`config.mk`:
```
export PLATFORM = asap7
export DESIGN_NAME = mem_stage_flat
export DESIGN_NICKNAME = d
export VERILOG_FILES = /design/src/rtl/mem_stage_if.sv /design/src/rtl/mem_stage.sv /design/src/flat_wrapper.sv
export SDC_FILE = /design/constraint.sdc
export NUM_CORES = 1
export LEC_CHECK = 0
export BUFFER_PORTS_ARGS = -buffer_cell BUFx2_ASAP7_75t_R
export CORE_MARGIN = 1
export CORE_UTILIZATION = 50
export CORNER = BC
export CTS_BUF_LIST = BUFx4_ASAP7_75t_R BUFx8_ASAP7_75t_R
export CTS_CLUSTER_SIZE = 20
export DETAILED_ROUTE_END_ITERATION = 8
export PLACE_DENSITY = 0.83
export SYNTH_ARGS = -nofsm -noshare
export SYNTH_HDL_FRONTEND = slang
export SYNTH_SLANG_ARGS = --single-unit
```
`constraint.sdc`:
```
# times in ps, capacitances in fF
create_clock -name clk_i -period 360 [get_ports clk_i]
set_clock_uncertainty 20 [all_clocks]
set_input_delay 18 -clock clk_i [delete_from_list [all_inputs] [get_ports clk_i]]
set_output_delay 18 -clock clk_i [all_outputs]
set_load 2 [all_outputs]
```
`src/rtl/mem_stage_if.sv`:
```
// Data-bus request/ack channel between the memory stage and the data memory.
interface mem_stage_if #(
  parameter int ADDR_WIDTH = 32,
  parameter int DATA_WIDTH = 32
);
  logic                    req;
  logic                    we;
  logic [ADDR_WIDTH-1:0]   addr;
  logic [DATA_WIDTH/8-1:0] be;
  logic [DATA_WIDTH-1:0]   wdata;
  logic                    ack;
  logic [DATA_WIDTH-1:0]   rdata;

  modport master (output req, we, addr, be, wdata, input ack, rdata);
  modport slave  (input req, we, addr, be, wdata, output ack, rdata);
endinterface

```
`src/rtl/mem_stage.sv`:
```
// Memory-access stage: issues loads/stores on the data bus with lane steering,
// stalls the pipe while an access is outstanding, and registers the writeback triple.
module mem_stage #(
  parameter int ADDR_WIDTH = 32,
  parameter int DATA_WIDTH = 32,
  parameter int TIMEOUT    = 255
) (
  input  logic                  clk_i,
  input  logic                  rst_i,
  input  logic                  mem_we_i,
  input  logic [ADDR_WIDTH-1:0] mem_addr_i,
  input  logic [DATA_WIDTH-1:0] mem_data_i,
  input  logic [3:0]            mem_op_i,
  input  logic [4:0]            reg_waddr_i,
  input  logic                  reg_we_i,
  input  logic [DATA_WIDTH-1:0] reg_wdata_i,
  mem_stage_if.master           dbus,
  output logic [4:0]            reg_waddr_o,
  output logic                  reg_we_o,
  output logic [DATA_WIDTH-1:0] reg_wdata_o,
  output logic                  stallreq_o,
  output logic                  excp_misalign_o,
  output logic                  excp_buserr_o
);
  localparam logic [3:0] OP_LB = 4'd1, OP_LH = 4'd2, OP_LW = 4'd3, OP_LBU = 4'd4,
                         OP_LHU = 4'd5, OP_SB = 4'd6, OP_SH = 4'd7, OP_SW = 4'd8;

  typedef enum logic {S_IDLE, S_BUS} state_t;
  state_t r_state, w_state_nxt;

  logic                  r_req, r_dwe, r_mis, r_berr, r_we;
  logic [ADDR_WIDTH-1:0] r_addr;
  logic [3:0]            r_be, r_op;
  logic [31:0]           r_wd, r_wdata, r_cnt;
  logic [1:0]            r_alo;
  logic [4:0]            r_rd, r_waddr;

  logic        w_is_ld, w_is_st, w_is_mem, w_misal, w_start, w_done, w_tmo;
  logic [3:0]  w_be;
  logic [31:0] w_wd, w_ld;
  logic [7:0]  w_byte;
  logic [15:0] w_half;
  logic        w_unused;

  // Store direction comes from the op decode; the separate store flag is redundant.
  assign w_unused = mem_we_i;

  always_comb begin
    w_is_ld  = (mem_op_i >= OP_LB) && (mem_op_i <= OP_LHU);
    w_is_st  = (mem_op_i >= OP_SB) && (mem_op_i <= OP_SW);
    w_is_mem = w_is_ld || w_is_st;
    w_misal  = (((mem_op_i == OP_LH) || (mem_op_i == OP_LHU) || (mem_op_i == OP_SH)) && mem_addr_i[0])
            || (((mem_op_i == OP_LW) || (mem_op_i == OP_SW)) && (mem_addr_i[1:0] != 2'b00));
    w_be = 4'b1111;
    w_wd = '0;
    case (mem_op_i)
      OP_SB:   begin w_wd = {4{mem_data_i[7:0]}};  w_be = 4'b0001 << mem_addr_i[1:0]; end
      OP_SH:   begin w_wd = {2{mem_data_i[15:0]}}; w_be = mem_addr_i[1] ? 4'b1100 : 4'b0011; end
      OP_SW:   w_wd = mem_data_i;
      default: ;
    endcase
  end

  always_comb begin
    case (r_alo)
      2'd0:    w_byte = dbus.rdata[7:0];
      2'd1:    w_byte = dbus.rdata[15:8];
      2'd2:    w_byte = dbus.rdata[23:16];
      default: w_byte = dbus.rdata[31:24];
    endcase
    w_half = r_alo[1] ? dbus.rdata[31:16] : dbus.rdata[15:0];
    case (r_op)
      OP_LB:   w_ld = {{24{w_byte[7]}}, w_byte};
      OP_LBU:  w_ld = {24'd0, w_byte};
      OP_LH:   w_ld = {{16{w_half[15]}}, w_half};
      OP_LHU:  w_ld = {16'd0, w_half};
      default: w_ld = dbus.rdata;
    endcase
  end

  always_comb begin
    w_state_nxt = r_state;
    w_start     = 1'b0;
    w_done      = 1'b0;
    w_tmo       = 1'b0;
    case (r_state)
      S_IDLE: if (w_is_mem && !w_misal) begin w_start = 1'b1; w_state_nxt = S_BUS; end
      S_BUS: begin
        if (dbus.ack) begin
          w_done = 1'b1;
          w_state_nxt = S_IDLE;
        end else if ((TIMEOUT != 0) && (r_cnt == 32'(TIMEOUT - 1))) begin
          w_tmo = 1'b1;
          w_state_nxt = S_IDLE;
        end
      end
      default: w_state_nxt = S_IDLE;
    endcase
  end

  always_ff @(posedge clk_i) begin
    if (!rst_i) r_state <= S_IDLE;
    else        r_state <= w_state_nxt;
  end

  always_ff @(posedge clk_i) begin
    if (!rst_i) begin
      r_req <= 1'b0; r_dwe <= 1'b0; r_addr <= '0; r_be <= '0; r_wd <= '0;
      r_op <= '0; r_alo <= '0; r_rd <= '0; r_cnt <= '0;
      r_waddr <= '0; r_we <= 1'b0; r_wdata <= '0; r_mis <= 1'b0; r_berr <= 1'b0;
    end else begin
      r_mis  <= 1'b0;
      r_berr <= 1'b0;
      if (r_state == S_IDLE) begin
        if (!w_is_mem) begin
          r_waddr <= reg_waddr_i;
          r_we    <= reg_we_i;
          r_wdata <= reg_wdata_i;
        end else begin
          r_we <= 1'b0;
          if (w_misal) r_mis <= 1'b1;
          if (w_start) begin
            r_req  <= 1'b1;
            r_dwe  <= w_is_st;
            r_addr <= {mem_addr_i[ADDR_WIDTH-1:2], 2'b00};
            r_be   <= w_be;
            r_wd   <= w_wd;
            r_op   <= mem_op_i;
            r_alo  <= mem_addr_i[1:0];
            r_rd   <= reg_waddr_i;
            r_cnt  <= '0;
          end
        end
      end else begin
        r_we <= 1'b0;
        if (w_done) begin
          r_req <= 1'b0;
          if (!r_dwe) begin
            r_we    <= 1'b1;
            r_waddr <= r_rd;
            r_wdata <= w_ld;
          end
        end else if (w_tmo) begin
          r_req  <= 1'b0;
          r_berr <= 1'b1;
        end else begin
          r_cnt <= r_cnt + 32'd1;
        end
      end
    end
  end

  assign dbus.req        = r_req;
  assign dbus.we         = r_dwe;
  assign dbus.addr       = r_addr;
  assign dbus.be         = r_be;
  assign dbus.wdata      = r_wd;
  assign reg_waddr_o     = r_waddr;
  assign reg_we_o        = r_we;
  assign reg_wdata_o     = r_wdata;
  assign excp_misalign_o = r_mis;
  assign excp_buserr_o   = r_berr;
  // A pending access stalls until the ack cycle itself, so the frozen op advances on the ack edge.
  assign stallreq_o      = rst_i & ((r_state == S_IDLE) ? w_start : ~dbus.ack);
endmodule

```
`src/flat_wrapper.sv`:
```
// flat-port wrapper written by rule: the top's interface ports become plain ports
module mem_stage_flat 
#(
  parameter int ADDR_WIDTH = 32,
  parameter int DATA_WIDTH = 32,
  parameter int TIMEOUT    = 255
)
  (clk_i, rst_i, mem_we_i, mem_addr_i, mem_data_i, mem_op_i, reg_waddr_i, reg_we_i, reg_wdata_i, reg_waddr_o, reg_we_o, reg_wdata_o, stallreq_o, excp_misalign_o, excp_buserr_o, dbus_req, dbus_we, dbus_addr, dbus_be, dbus_wdata, dbus_ack, dbus_rdata);
  mem_stage_if #(.ADDR_WIDTH(ADDR_WIDTH), .DATA_WIDTH(DATA_WIDTH)) dbus_i ();
  input  logic clk_i;
  input  logic rst_i;
  input  logic mem_we_i;
  input  logic [ADDR_WIDTH-1:0] mem_addr_i;
  input  logic [DATA_WIDTH-1:0] mem_data_i;
  input  logic [3:0] mem_op_i;
  input  logic [4:0] reg_waddr_i;
  input  logic reg_we_i;
  input  logic [DATA_WIDTH-1:0] reg_wdata_i;
  output logic [4:0] reg_waddr_o;
  output logic reg_we_o;
  output logic [DATA_WIDTH-1:0] reg_wdata_o;
  output logic stallreq_o;
  output logic excp_misalign_o;
  output logic excp_buserr_o;
  output wire logic [$bits(dbus_i.req)-1:0] dbus_req;
  output wire logic [$bits(dbus_i.we)-1:0] dbus_we;
  output wire logic [$bits(dbus_i.addr)-1:0] dbus_addr;
  output wire logic [$bits(dbus_i.be)-1:0] dbus_be;
  output wire logic [$bits(dbus_i.wdata)-1:0] dbus_wdata;
  input wire logic [$bits(dbus_i.ack)-1:0] dbus_ack;
  input wire logic [$bits(dbus_i.rdata)-1:0] dbus_rdata;
  assign dbus_req = dbus_i.req;
  assign dbus_we = dbus_i.we;
  assign dbus_addr = dbus_i.addr;
  assign dbus_be = dbus_i.be;
  assign dbus_wdata = dbus_i.wdata;
  assign dbus_i.ack = dbus_ack;
  assign dbus_i.rdata = dbus_rdata;
  mem_stage #(.ADDR_WIDTH(ADDR_WIDTH), .DATA_WIDTH(DATA_WIDTH), .TIMEOUT(TIMEOUT)) u_core (.clk_i(clk_i), .rst_i(rst_i), .mem_we_i(mem_we_i), .mem_addr_i(mem_addr_i), .mem_data_i(mem_data_i), .mem_op_i(mem_op_i), .reg_waddr_i(reg_waddr_i), .reg_we_i(reg_we_i), .reg_wdata_i(reg_wdata_i), .dbus(dbus_i), .reg_waddr_o(reg_waddr_o), .reg_we_o(reg_we_o), .reg_wdata_o(reg_wdata_o), .stallreq_o(stallreq_o), .excp_misalign_o(excp_misalign_o), .excp_buserr_o(excp_buserr_o));
endmodule
```
## Word-level counts from Yosys, hierarchy flattened

Cells that the tools add are included.

- Register bits after elaboration: 152
- Bits of input ports: 142
- Output and inout port bits: 111
- Word-level logic and storage cells: 107

- Add/sub/neg operators: 1
- Magnitude comparators: 4
- Equality and inequality tests: 19
- Shift operators: 1
- Multiplexer cells: 41
- Bitwise operators: 5
- Reductions and logical operators: 21

Operators with widths:

| operator | count |
|---|---|
| $mux W32 | 9 |
| $pmux W32 S4 | 1 |
| $pmux W32 S3 | 1 |
| $add A32 B1 Y32 const B | 1 |
| $eq A32 B8 Y1 const B | 1 |
| $pmux W8 S3 | 1 |
| $mux W1 | 21 |
| $eq A4 B3 Y1 const B | 5 |
| $mux W5 | 4 |
| $mux W16 | 1 |
| $eq A4 B2 Y1 const B | 3 |
| $reduce_and A3 Y1 | 3 |
| $ne A2 B2 Y1 const B | 4 |
| $pmux W4 S2 | 1 |
| $reduce_bool A2 Y1 | 3 |
| $reduce_or A3 Y1 | 2 |
| $logic_and A1 B1 Y1 | 5 |
| $logic_or A1 B1 Y1 | 5 |
| $eq A4 B1 Y1 const B | 1 |
| $eq A4 B4 Y1 const B | 1 |
| $ge A4 B1 Y1 const B | 1 |
| $ge A4 B3 Y1 const B | 1 |
| $le A4 B3 Y1 const B | 1 |
| $le A4 B4 Y1 const B | 1 |
| other kinds (12) | 15 |

## Depth between registers and ports, before layout

Gate-level depths: netlist (run 1).

- Word-level depth: 12
- Gate-level depth with buffers: 10
- Gate-level depth less buffers: 7

## Worst setup path after synthesis (run 1)

Ideal clock, no wire load.

- Path kind: reg2reg
- Start: register u_core.r_cnt[2]
- End: register u_core.r_cnt[19]
- Setup time: 10.1 ps
- Data arrival time: 274.2 ps
- Data required time: 329.9 ps
- Slack: 55.7 ps
- Cell stages (with the launch flop): 9
- Path buffers: 1
- Period minus slack after synthesis: 304.3 ps
- Path through: DFFHQNx1 > OR4x1 > OR3x1 > OR5x1 > OR3x1 > AO21x1 > BUFx6f > OR4x1 > OA211x2

- Word-level cells in the longest chain between the ends: 6
- Elaborated cells on any way between the ends: 10
- Those cells by class: add/sub: 1; eq/ne: 2; mux: 6; reduce/logical: 1

RTL lines:

| item | RTL line | source |
|---|---|---|
| start, declared | mem_stage.sv:34 | `logic [31:0] r_wd, r_wdata, r_cnt;` |
| start signal, assigned | mem_stage.sv:147 | `r_cnt <= r_cnt + 32'd1;` |
| branches (longest 6 deep; another with $add A32 B1 Y32) | -- |  |

Parallel ways; which one is timed is not known. The select of a mux whose other input is x is not followed.
A chain may end at the register's enable or synchronous reset.

## Final worst setup path (run 1)

- Start: register u_core.r_alo[0]
- End: register u_core.r_wdata[22], in the netlist u_core.reg_wdata_o[22]

- Word-level cells in the longest chain between the ends: 6
- Elaborated cells on any way between the ends: 8
- Those cells by class: eq/ne: 2; mux: 5; reduce/logical: 1

RTL lines:

| item | RTL line | source |
|---|---|---|
| start, declared | mem_stage.sv:35 | `logic [1:0] r_alo;` |
| start signal, assigned | mem_stage.sv:129 | `r_alo <= mem_addr_i[1:0];` |
| $eq A2 B2 Y1, or another cell as far along | mem_stage.sv:65 | `case (r_alo)` |
| $pmux W8 S3 (*) | mem_stage.sv:65 |  |
| $pmux W32 S4 (*) | mem_stage.sv:72 | `case (r_op)` |
| $mux W32 (*) | mem_stage.sv:138 | `if (!r_dwe) begin` |
| $mux W32 (*) | mem_stage.sv:136 | `if (w_done) begin` |
| $mux W32 (*) | mem_stage.sv:114 | `if (r_state == S_IDLE) begin` |
| end signal, assigned | mem_stage.sv:118 | `r_wdata <= reg_wdata_i;` |
| end signal, assigned | mem_stage.sv:141 | `r_wdata <= w_ld;` |
| end, declared | mem_stage.sv:34 |  |

Mark *: on every way between the ends. The rest lies on a longest branch, timed or not. The select of a mux whose other input is x is not followed.

==> results of run 1 <==
==> state kept, by name, indices dropped and copies added, names as in the netlist, 2 cells and up <==
name	flops
u_core.dbus.addr	30
u_core.dbus.be	4
u_core.dbus.wdata	32
u_core.r_alo	2
u_core.r_cnt	32
u_core.r_op	4
u_core.r_rd	5
u_core.reg_waddr_o	5
u_core.reg_wdata_o	32
==> power breakdown <==
| group | internal [mW] | switching [mW] |
|---|---|---|
| clock network | 0.233 | 0.260 |
| logic | 0.340 | 0.287 |
| registers | 0.722 | 0.0295 |
| total | 1.30 | 0.576 |
==> worst max-delay path: stages, from the launching register on <==
cell and delay (ps):
DFFHQNx1 55, INVx1 39, OA211x2 48, OR4x1 27, AO21x1 17, NAND2x1 43, AO21x1 21, BUFx2 13
AO32x1 17, BUFx2 13
==> kinds of logic (layout without fill, tap and decap cells) <==
family	Yosys count	after routing	synth area share (%)
compound gates	343	343	33.7
buf+inv	204	871	9.94
simple gates	184	184	15.0
flops	152	152	39.8
xor+xnor	11	11	1.58
other cells	1	2	0.0393
==> worst min-delay path by stage <==
stage,startpoint,endpoint,cells after the start
after detailed placement,mem_data_i[5],u_core.dbus.wdata[5]$_SDFFE_PN0P_,2
final,rst_i,u_core.dbus.wdata[21]$_SDFFE_PN0P_,2
after global placement,mem_data_i[0],u_core.dbus.wdata[0]$_SDFFE_PN0P_,2
after global routing,dbus_rdata[3],u_core.reg_wdata_o[3]$_SDFFE_PN0P_,5
after CTS,dbus_rdata[11],u_core.reg_wdata_o[11]$_SDFFE_PN0P_,3
after floorplan,mem_data_i[0],u_core.dbus.wdata[0]$_SDFFE_PN0P_,1
==> placed cells by master (no fill, tap or decap), drive strengths merged, types with 2 or more instances in the layout <==
cell / Yosys / final
INV: 133 / 145
OA211: 102 / 102
AO221: 25 / 25
NOR2: 14 / 14
DFFHQN: 152 / 152
OR5: 4 / 4
AO32: 35 / 35
OA21: 21 / 21
AOI211: 6 / 6
AND3: 15 / 15
TIELO: 1 / 2
OR4: 10 / 10
OR2: 29 / 29
OAI21: 12 / 12
NOR3: 2 / 2
AOI21: 6 / 6
AOI221: 3 / 3
AND4: 6 / 6
AND2: 62 / 62
AO21: 130 / 130
NAND2: 20 / 20
XNOR2: 7 / 7
BUF: 71 / 726
XOR2: 4 / 4
AND5: 2 / 2
OR3: 20 / 20
==> per-layer routing <==
metal  GRT usage (%)  share of wire [%]
M7                 0                  0
M6                 0                  0
M5              2.92                3.6
M4              7.27                 17
M3              26.5                 50
M2              27.7                 29
==> cell usage after synthesis (14+ instances only) <==
cell | number | share of area (%)
NAND2x1 | 20 | 1.6
BUFx2 | 70 | 4.6
OR2x2 | 29 | 2.3
OA21x2 | 21 | 1.9
OA211x2 | 102 | 11
OR3x1 | 20 | 1.6
NOR2x1 | 14 | 1.1
AND2x2 | 62 | 4.9
AO32x1 | 35 | 3.7
INVx1 | 133 | 5.2
DFFHQNx1 | 152 | 40
AO21x1 | 130 | 10
AO221x1 | 25 | 3.3
AND3x1 | 15 | 1.2
==> per-stage QoR <==
| stage | area [um2] | power (mW) | util, % | setup slack, ps | instances |
|---|---|---|---|---|---|
| floorplan | 111 | 1.12 | - | 55.7 | 896 |
| global placement | 128 | 1.23 | 59.3 | 42.1 | 1192 |
| detailed placement | 128 | 1.24 | 59.3 | 40.2 | 1192 |
| CTS | 150 | 1.79 | 69.4 | 41.8 | 1467 |
| global route | 165 | 1.91 | 76.3 | 28.3 | 1671 |
| finish | 165 | 1.87 | 76.3 | 31.2 | 1671 |
==> layout make-up <==
cell class | count | area (um2)
Multi-Input combinational cell | 538 | 56.0
Timing Repair Buffer | 708 | 51.8
Fill cell | 848 | 51.4
Sequential cell | 152 | 44.3
Inverter | 133 | 5.82
Tap cell | 108 | 3.15
Clock buffer | 18 | 3.00
Clock inverter | 12 | 0.977
Tie cell | 2 | 0.0875
==> metrics.txt, run 1 <==
status finished, final reports clean; Startpoint Class flop; CP Max Fanout 16; worst setup path end u_core.reg_wdata_o[22]$_SDFFE_PN0P_; 1st-pass router iterations 4; drt drc 0; relative slew slack 58.7%; total CTS buffers 17; Layout area overhead 48.3%; gr usage total between 10% and 20%; sequential area share after synthesis roughly 40%; worst-margin pin slew approximately 130 ps; Syn Area/Cell ~0.12 um2; crit path launch u_core.r_alo[0]$_SDFFE_PN0P_; M2 WL 1.10 mm; die height roughly 17 um; full die area approximately 290 um2; Final Cycle Share approximately nine tenths; gpl congestion 0.577; synth warn 1; Starting Density between 50% and 60%; RSZ-0062 raised after global routing false; # resized after CTS 0; r2r endpoint u_core.reg_wdata_o[22]$_SDFFE_PN0P_; worst skew pair latency just under 60 ps; DR WL/cell roughly 2.2 um; Max Slew Vio Count 0; CTS tree built; #FFs+latches synth 152; ANT cells 0; gr ovfl total 0; Root Driver BUFx4; Final min period 329 ps; M3 WL around 1.9 mm; share of cells above drive strength 1 61.8%; DP HPWL between 1.5 and 2 mm; Final setup viols 0; I/O Buffers between 200 and 250; unique cell type count in the Yosys netlist 30; drt total wl 3.73 mm; largest net degree at the start of global routing 85; r2r startpoint u_core.r_alo[0]$_SDFFE_PN0P_; Gate Count Post-Synth a little under 900; worst reg-to-reg path cell count 9; final setup TNS 0 ps; row cnt 54; vias per cell 7.22; CP arrival between 300 and 400 ps; H-tree depth 4; CTS Hold Bufs 245; WP data required about 390 ps; Max VDD drop between 4000 and 5000 uV; CP Capture Type flop; global-route wire length before repair between 4 and 5 mm; setup bufs post-CTS 0; vias in the first global route 9,981; Post-synth top flop DFFHQNx1; number of buffers on the longest clock path 2; Reg clk slew, reported paths approximately 14 ps; hold slack approximately 1.7 ps; core area 217 um2; post-route ant nets 0; Pleak between 100 and 150 nW; M4 WL approximately 650 um; layout net count roughly 1,700; Max Fclk between 3000 and 4000 MHz; Hold Crit Class in -> reg; Via Count 12,057; FFs w/ async S/R, synth 0%; Max-cap violations 0; CTS Sinks around 150; io pins roughly 250; WS Path Type reg -> reg; Syn Std Cell Area 111 um2; Final Hold Fails 0; power per cell area roughly 11,000 mW/mm2; R2R Setup Slk about 31 ps; die width 16.9 um; Starting DRT DRC Count between 300 and 400
(Power assumes the default switching activity.)
==> run 2: changes to the inputs <==
CAP_MARGIN = 10   (was not set)
PLACE_DENSITY = 0.78   (was 0.83)
==> run 2 against run 1 <==
Net effect: count of clock-buffer cells in the layout down 1; utilization is 0.75 points higher; sequential power about the same; global-route usage shrank 0.24 points; via count is 1.1% lower; critical path depth unchanged.
==> metrics.txt, run 2 (synthesis results as in run 1) <==
Final Util around 77%; r2r endpoint u_core.reg_wdata_o[22]$_SDFFE_PN0P_; Final Cycle Share between 90% and 100%; drt total wl ~3.7 mm; gr usage total between 10% and 20%; setup bufs post-CTS 0; CP Capture Type flop; CTS Hold Bufs around 250; Root Driver BUFx4; WP data required slightly below 400 ps; RSZ-0062 raised after global routing false; CTS Sinks between 150 and 200; Starting Density 51.4%; M2 GRT Util a little over a quarter; fill count roughly 890; most frequent cells in the layout BUFx2, DFFHQNx1, INVx1; Final Hold Fails 0; global-route wire length before repair between 4 and 5 mm; DP HPWL between 1.5 and 2 mm; commonest non-fill, non-tap cell in the layout BUFx2; Max-cap violations 0; WS Path Type reg -> reg; worst-margin pin slew 134 ps; Via Count between 10,000 and 15,000; Final setup viols 0; # resized after CTS 0; Startpoint Class flop; H-tree depth 4; 1st-pass router iterations 4; Max VDD drop ~4900 uV; Pleak between 100 and 150 nW; Final min period 333 ps; Cell Area, Placed approximately 130 um2; Final Instance Area between 150 and 200 um2; worst reg-to-reg path cell count 9; worst skew pair latency between 50 and 60 ps; busiest grt layer M2; hold depth 5; r2r startpoint u_core.r_alo[0]$_SDFFE_PN0P_; CP Max Fanout 16; vias per cell 7.08; ANT cells 0; R2R Setup Slk about 27 ps; Reg clk slew, reported paths 15 ps; I/O Buffers 249; Max Fclk ~3000 MHz; power per cell area approximately 11,000 mW/mm2; core area between 200 and 250 um2; total CTS buffers 17; Hold Path Origin mem_data_i[17]; number of buffers on the longest clock path 2; status finished, final reports clean; DR WL/cell ~2.2 um; Hold Crit Class in -> reg; crit path launch u_core.r_alo[0]$_SDFFE_PN0P_; Worst Hold Endpoint u_core.dbus.wdata[17]$_SDFFE_PN0P_; CP arrival between 300 and 400 ps; full die area between 200 and 300 um2; gr ovfl total 0; share of cells above drive strength 1 between 60% and 70%; Max Slew Vio Count 0; gpl congestion a little under 0.6; M4 usage roughly 6.3%; drt drc 0; Starting DRT DRC Count around 300; layout net count approximately 1,700; CTS tree built; post-route ant nets 0; die height 16.9 um; M3 Usage GRT a little over a quarter; die width 16.9 um; vias in the first global route 9,910; row cnt between 50 and 60; relative slew slack between 50% and 60%; largest net degree at the start of global routing a little over 80; io pins roughly 250; Layout area overhead 49.8%; final setup TNS 0 ps
## run 2: area by class of cell
cell class	instances	area (um2)	area share, %
clock buffer	17	2.90	1.74
clock inverter	15	1.90	1.14
inverter	133	5.82	3.49
multi-input combinational	538	56.0	33.6
sequential	152	44.3	26.6
tap	108	3.15	1.89
tie	2	0.0875	0.0525
timing repair buffer	719	52.6	31.6
## run 2: power breakdown
group	leakage [nW]	total, mW	switching [mW]	internal [mW]
clock network	3.67	0.525	0.286	0.239
registers	24.7	0.749	0.0271	0.721
logic	74.8	0.631	0.288	0.343
## run 2: worst max path at each step
stage	end	slack, ps	cells after the start
after floorplan	u_core.r_cnt[19]$_SDFFE_PN0P_	56	8
after global placement	u_core.r_cnt[19]$_SDFFE_PN0P_	41	7
after detailed placement	u_core.r_cnt[19]$_SDFFE_PN0P_	40	7
after CTS	u_core.reg_wdata_o[22]$_SDFFE_PN0P_	39	9
after global routing	u_core.reg_wdata_o[22]$_SDFFE_PN0P_	22	9
final	u_core.reg_wdata_o[22]$_SDFFE_PN0P_	27	9
## run 2: worst max-delay path, cell delays in order, from the launching register on
cell,delay (ps)
DFFHQNx1,56
INVx1,40
OA211x2,48
OR4x1,27
AO21x1,17
NAND2x1,41
AO21x1,22
BUFx2,13
AO32x1,19
BUFx2,16
## run 2: through the flow
step | hold slack (ps) | total power, mW | cells | worst slack, ps
after floorplan | 0.625 | 1.12 | 896 | 55.7
after global placement | 14.6 | 1.24 | 1193 | 41.3
after detailed placement | 14.7 | 1.24 | 1193 | 39.7
after CTS | -30.8 | 1.82 | 1471 | 38.8
after global routing | -0.267 | 1.94 | 1684 | 22.2
final | 2.66 | 1.90 | 1684 | 26.8
## run 2: metal layers
metal / part of all wire, % / vias up / wire length (um)
M6: 0 / 0 / 0
M4: 15 / 176 / 551
M1: - / 4492 / -
M7: 0 / - / 0
M5: 4.1 / 0 / 153
M2: 30 / 6167 / 1130
M3: 50 / 1091 / 1870
==> run 3: changes to the inputs <==
CORE_UTILIZATION = 49   (was 50)
PLACE_DENSITY = 0.79   (was 0.78)
clock period = 280 ps   (was 360 ps; I/O delays follow)
==> run 3 against run 2 <==
Net effect: worst hold slack got worse by 0.93 ps; non-clock buffer count increased by 68; critical path type unchanged; largest power group unchanged; largest cell class is now buffers; register-to-register slack got worse by 24 ps; highest routed layer unchanged; utilization increased by 0.39 points.
==> metrics.txt, run 3 (synthesis results as in run 1) <==
gpl congestion a little under 0.6; Clk pwr share 27.7%; number of buffers on the longest clock path 2; Final Instance Area ~170 um2; global-route wire length before repair 5.06 mm; share of cells above drive strength 1 a little under two thirds; power per cell area between 10,000 and 15,000 mW/mm2; gr usage total between 10% and 20%; fill count between 800 and 900; CTS Sinks between 150 and 200; # resized after CTS 0; Startpoint Class flop; setup bufs post-CTS 0; Final Hold Fails 0; commonest non-fill, non-tap cell in the layout BUFx2; CP Capture Type flop; drt drc 0; M2 WL about 1.2 mm; gr ovfl total 0; io pins approximately 250; share of power burned in combinational logic ~34%; Cell Area, Placed about 130 um2; Max VDD drop ~6000 uV; CP arrival between 300 and 400 ps; Max Fclk approximately 3600 MHz; Final setup viols 0; hold slack 1.73 ps; DR WL/cell around 2.3 um; most frequent cells in the layout BUFx2, DFFHQNx1, INVx1; Via Count approximately 13,000; worst-margin pin slew between 100 and 150 ps; vias in the first global route a little over 10,000; row cnt 55; Starting Density 49.9%; Max-cap violations 0; Final min period 278 ps; die width about 17 um; I/O Buffers 249; post-route ant nets 0; Seq pwr share 38.3%; WP data required just over 300 ps; WS Path Type reg -> reg; NetSw roughly 0.80 mW; Reg clk slew, reported paths around 17 ps; Final Cycle Share between 90% and 100%; relative slew slack ~59%; core area ~220 um2; Int Pwr ~1.7 mW; die height between 15 and 20 um; Layout area overhead 55.0%; M4 WL 620 um; drt total wl between 4 and 5 mm; ANT cells 0; total CTS buffers 17; 1st-pass router iterations 4; Sw Ratio about a third; M3 WL roughly 2.1 mm; worst skew pair latency 58 ps; Total Power approximately 2.5 mW; Hold Crit Class in -> reg; H-tree depth 4; CTS tree built; final setup TNS 0 ps; Max Slew Vio Count 0; full die area ~290 um2; status finished, final reports clean; largest net degree at the start of global routing 63; CP Max Fanout 5; Root Driver BUFx4; vias per cell 7.24; Starting DRT DRC Count between 300 and 400; DP HPWL approximately 2.0 mm; layout net count between 1,500 and 2,000; Pleak around 110 nW
-- run 3: changes by cell type in the layout (fill, tap and decap cells not counted), sizes merged --
cell / previous run / this run
INV: 146 / 144
CKINVDC: 2 / 3
BUF: 736 / 805
-- run 3: per-stage QoR --
step | setup WS, ps | instances | util, %
final | 2.35 | 1754 | 77.4
after floorplan | -16.3 | 896 | -
after CTS | 7.73 | 1513 | 69.5
after global placement | 11.2 | 1227 | 58.9
after detailed placement | 9.36 | 1227 | 58.9
after global routing | -2.56 | 1754 | 77.4
-- run 3: layout make-up --
cell class                 count  area (um2)  share of cell area [%]
tie                            2      0.0875                  0.0507
sequential                   152        44.3                    25.7
inverter                     133        5.82                    3.37
tap                          110        3.21                    1.86
clock buffer                  18        3.08                    1.78
multi-input combinational    538        56.0                    32.4
timing repair buffer         787        58.1                    33.6
clock inverter                14        2.06                    1.19
-- run 3: repair_timing --
action	in CTS	in global routing
hold buffers	254	241
endpoints found under the hold margin	125	110
endpoints found under the setup margin	0	0
-- run 3: per-layer routing --
layer | track usage (%) | part of all wire [%] | vias up
M7 | 0 | 0 | -
M6 | 0 | 0 | 0
M5 | 3.46 | 4.3 | 0
M4 | 6.26 | 15 | 196
M3 | 27.7 | 51 | 1353
M2 | 28.4 | 29 | 6522
M1 | - | - | 4628
-- run 3: power by group through the flow --
stage | clock network [mW] | registers, mW | logic (mW)
2_1_floorplan | 0 | 0.980 | 0.461
3_3_place_gp | 0 | 0.984 | 0.617
3_5_place_dp | 0 | 0.985 | 0.620
4_1_cts | 0.690 | 0.958 | 0.725
5_1_grt | 0.715 | 0.963 | 0.874
6_report | 0.695 | 0.962 | 0.851
-- run 3: worst max-delay path: stages (launching register included) --
cell and delay, ps:
DFFHQNx1 41, OR4x1 36, OR3x1 26, OR5x1 31, OR3x1 28, AO21x1 29, BUFx3 22, OR3x1 22
AOI21x1 9
-- run 3: path summary, 6_finish.rpt --
check	from	slack [ps]	cells after the start	end
setup / recovery	u_core.r_cnt[4]$_SDFFE_PN0P_	2	8	u_core.r_cnt[18]$_SDFFE_PN0P_
hold / removal	dbus_rdata[19]	2	6	u_core.reg_wdata_o[19]$_SDFFE_PN0P_
setup reg to reg	u_core.r_cnt[4]$_SDFFE_PN0P_	2	8	u_core.r_cnt[18]$_SDFFE_PN0P_
hold reg to reg	u_core.r_cnt[20]$_SDFFE_PN0P_	20	1	u_core.r_cnt[20]$_SDFFE_PN0P_
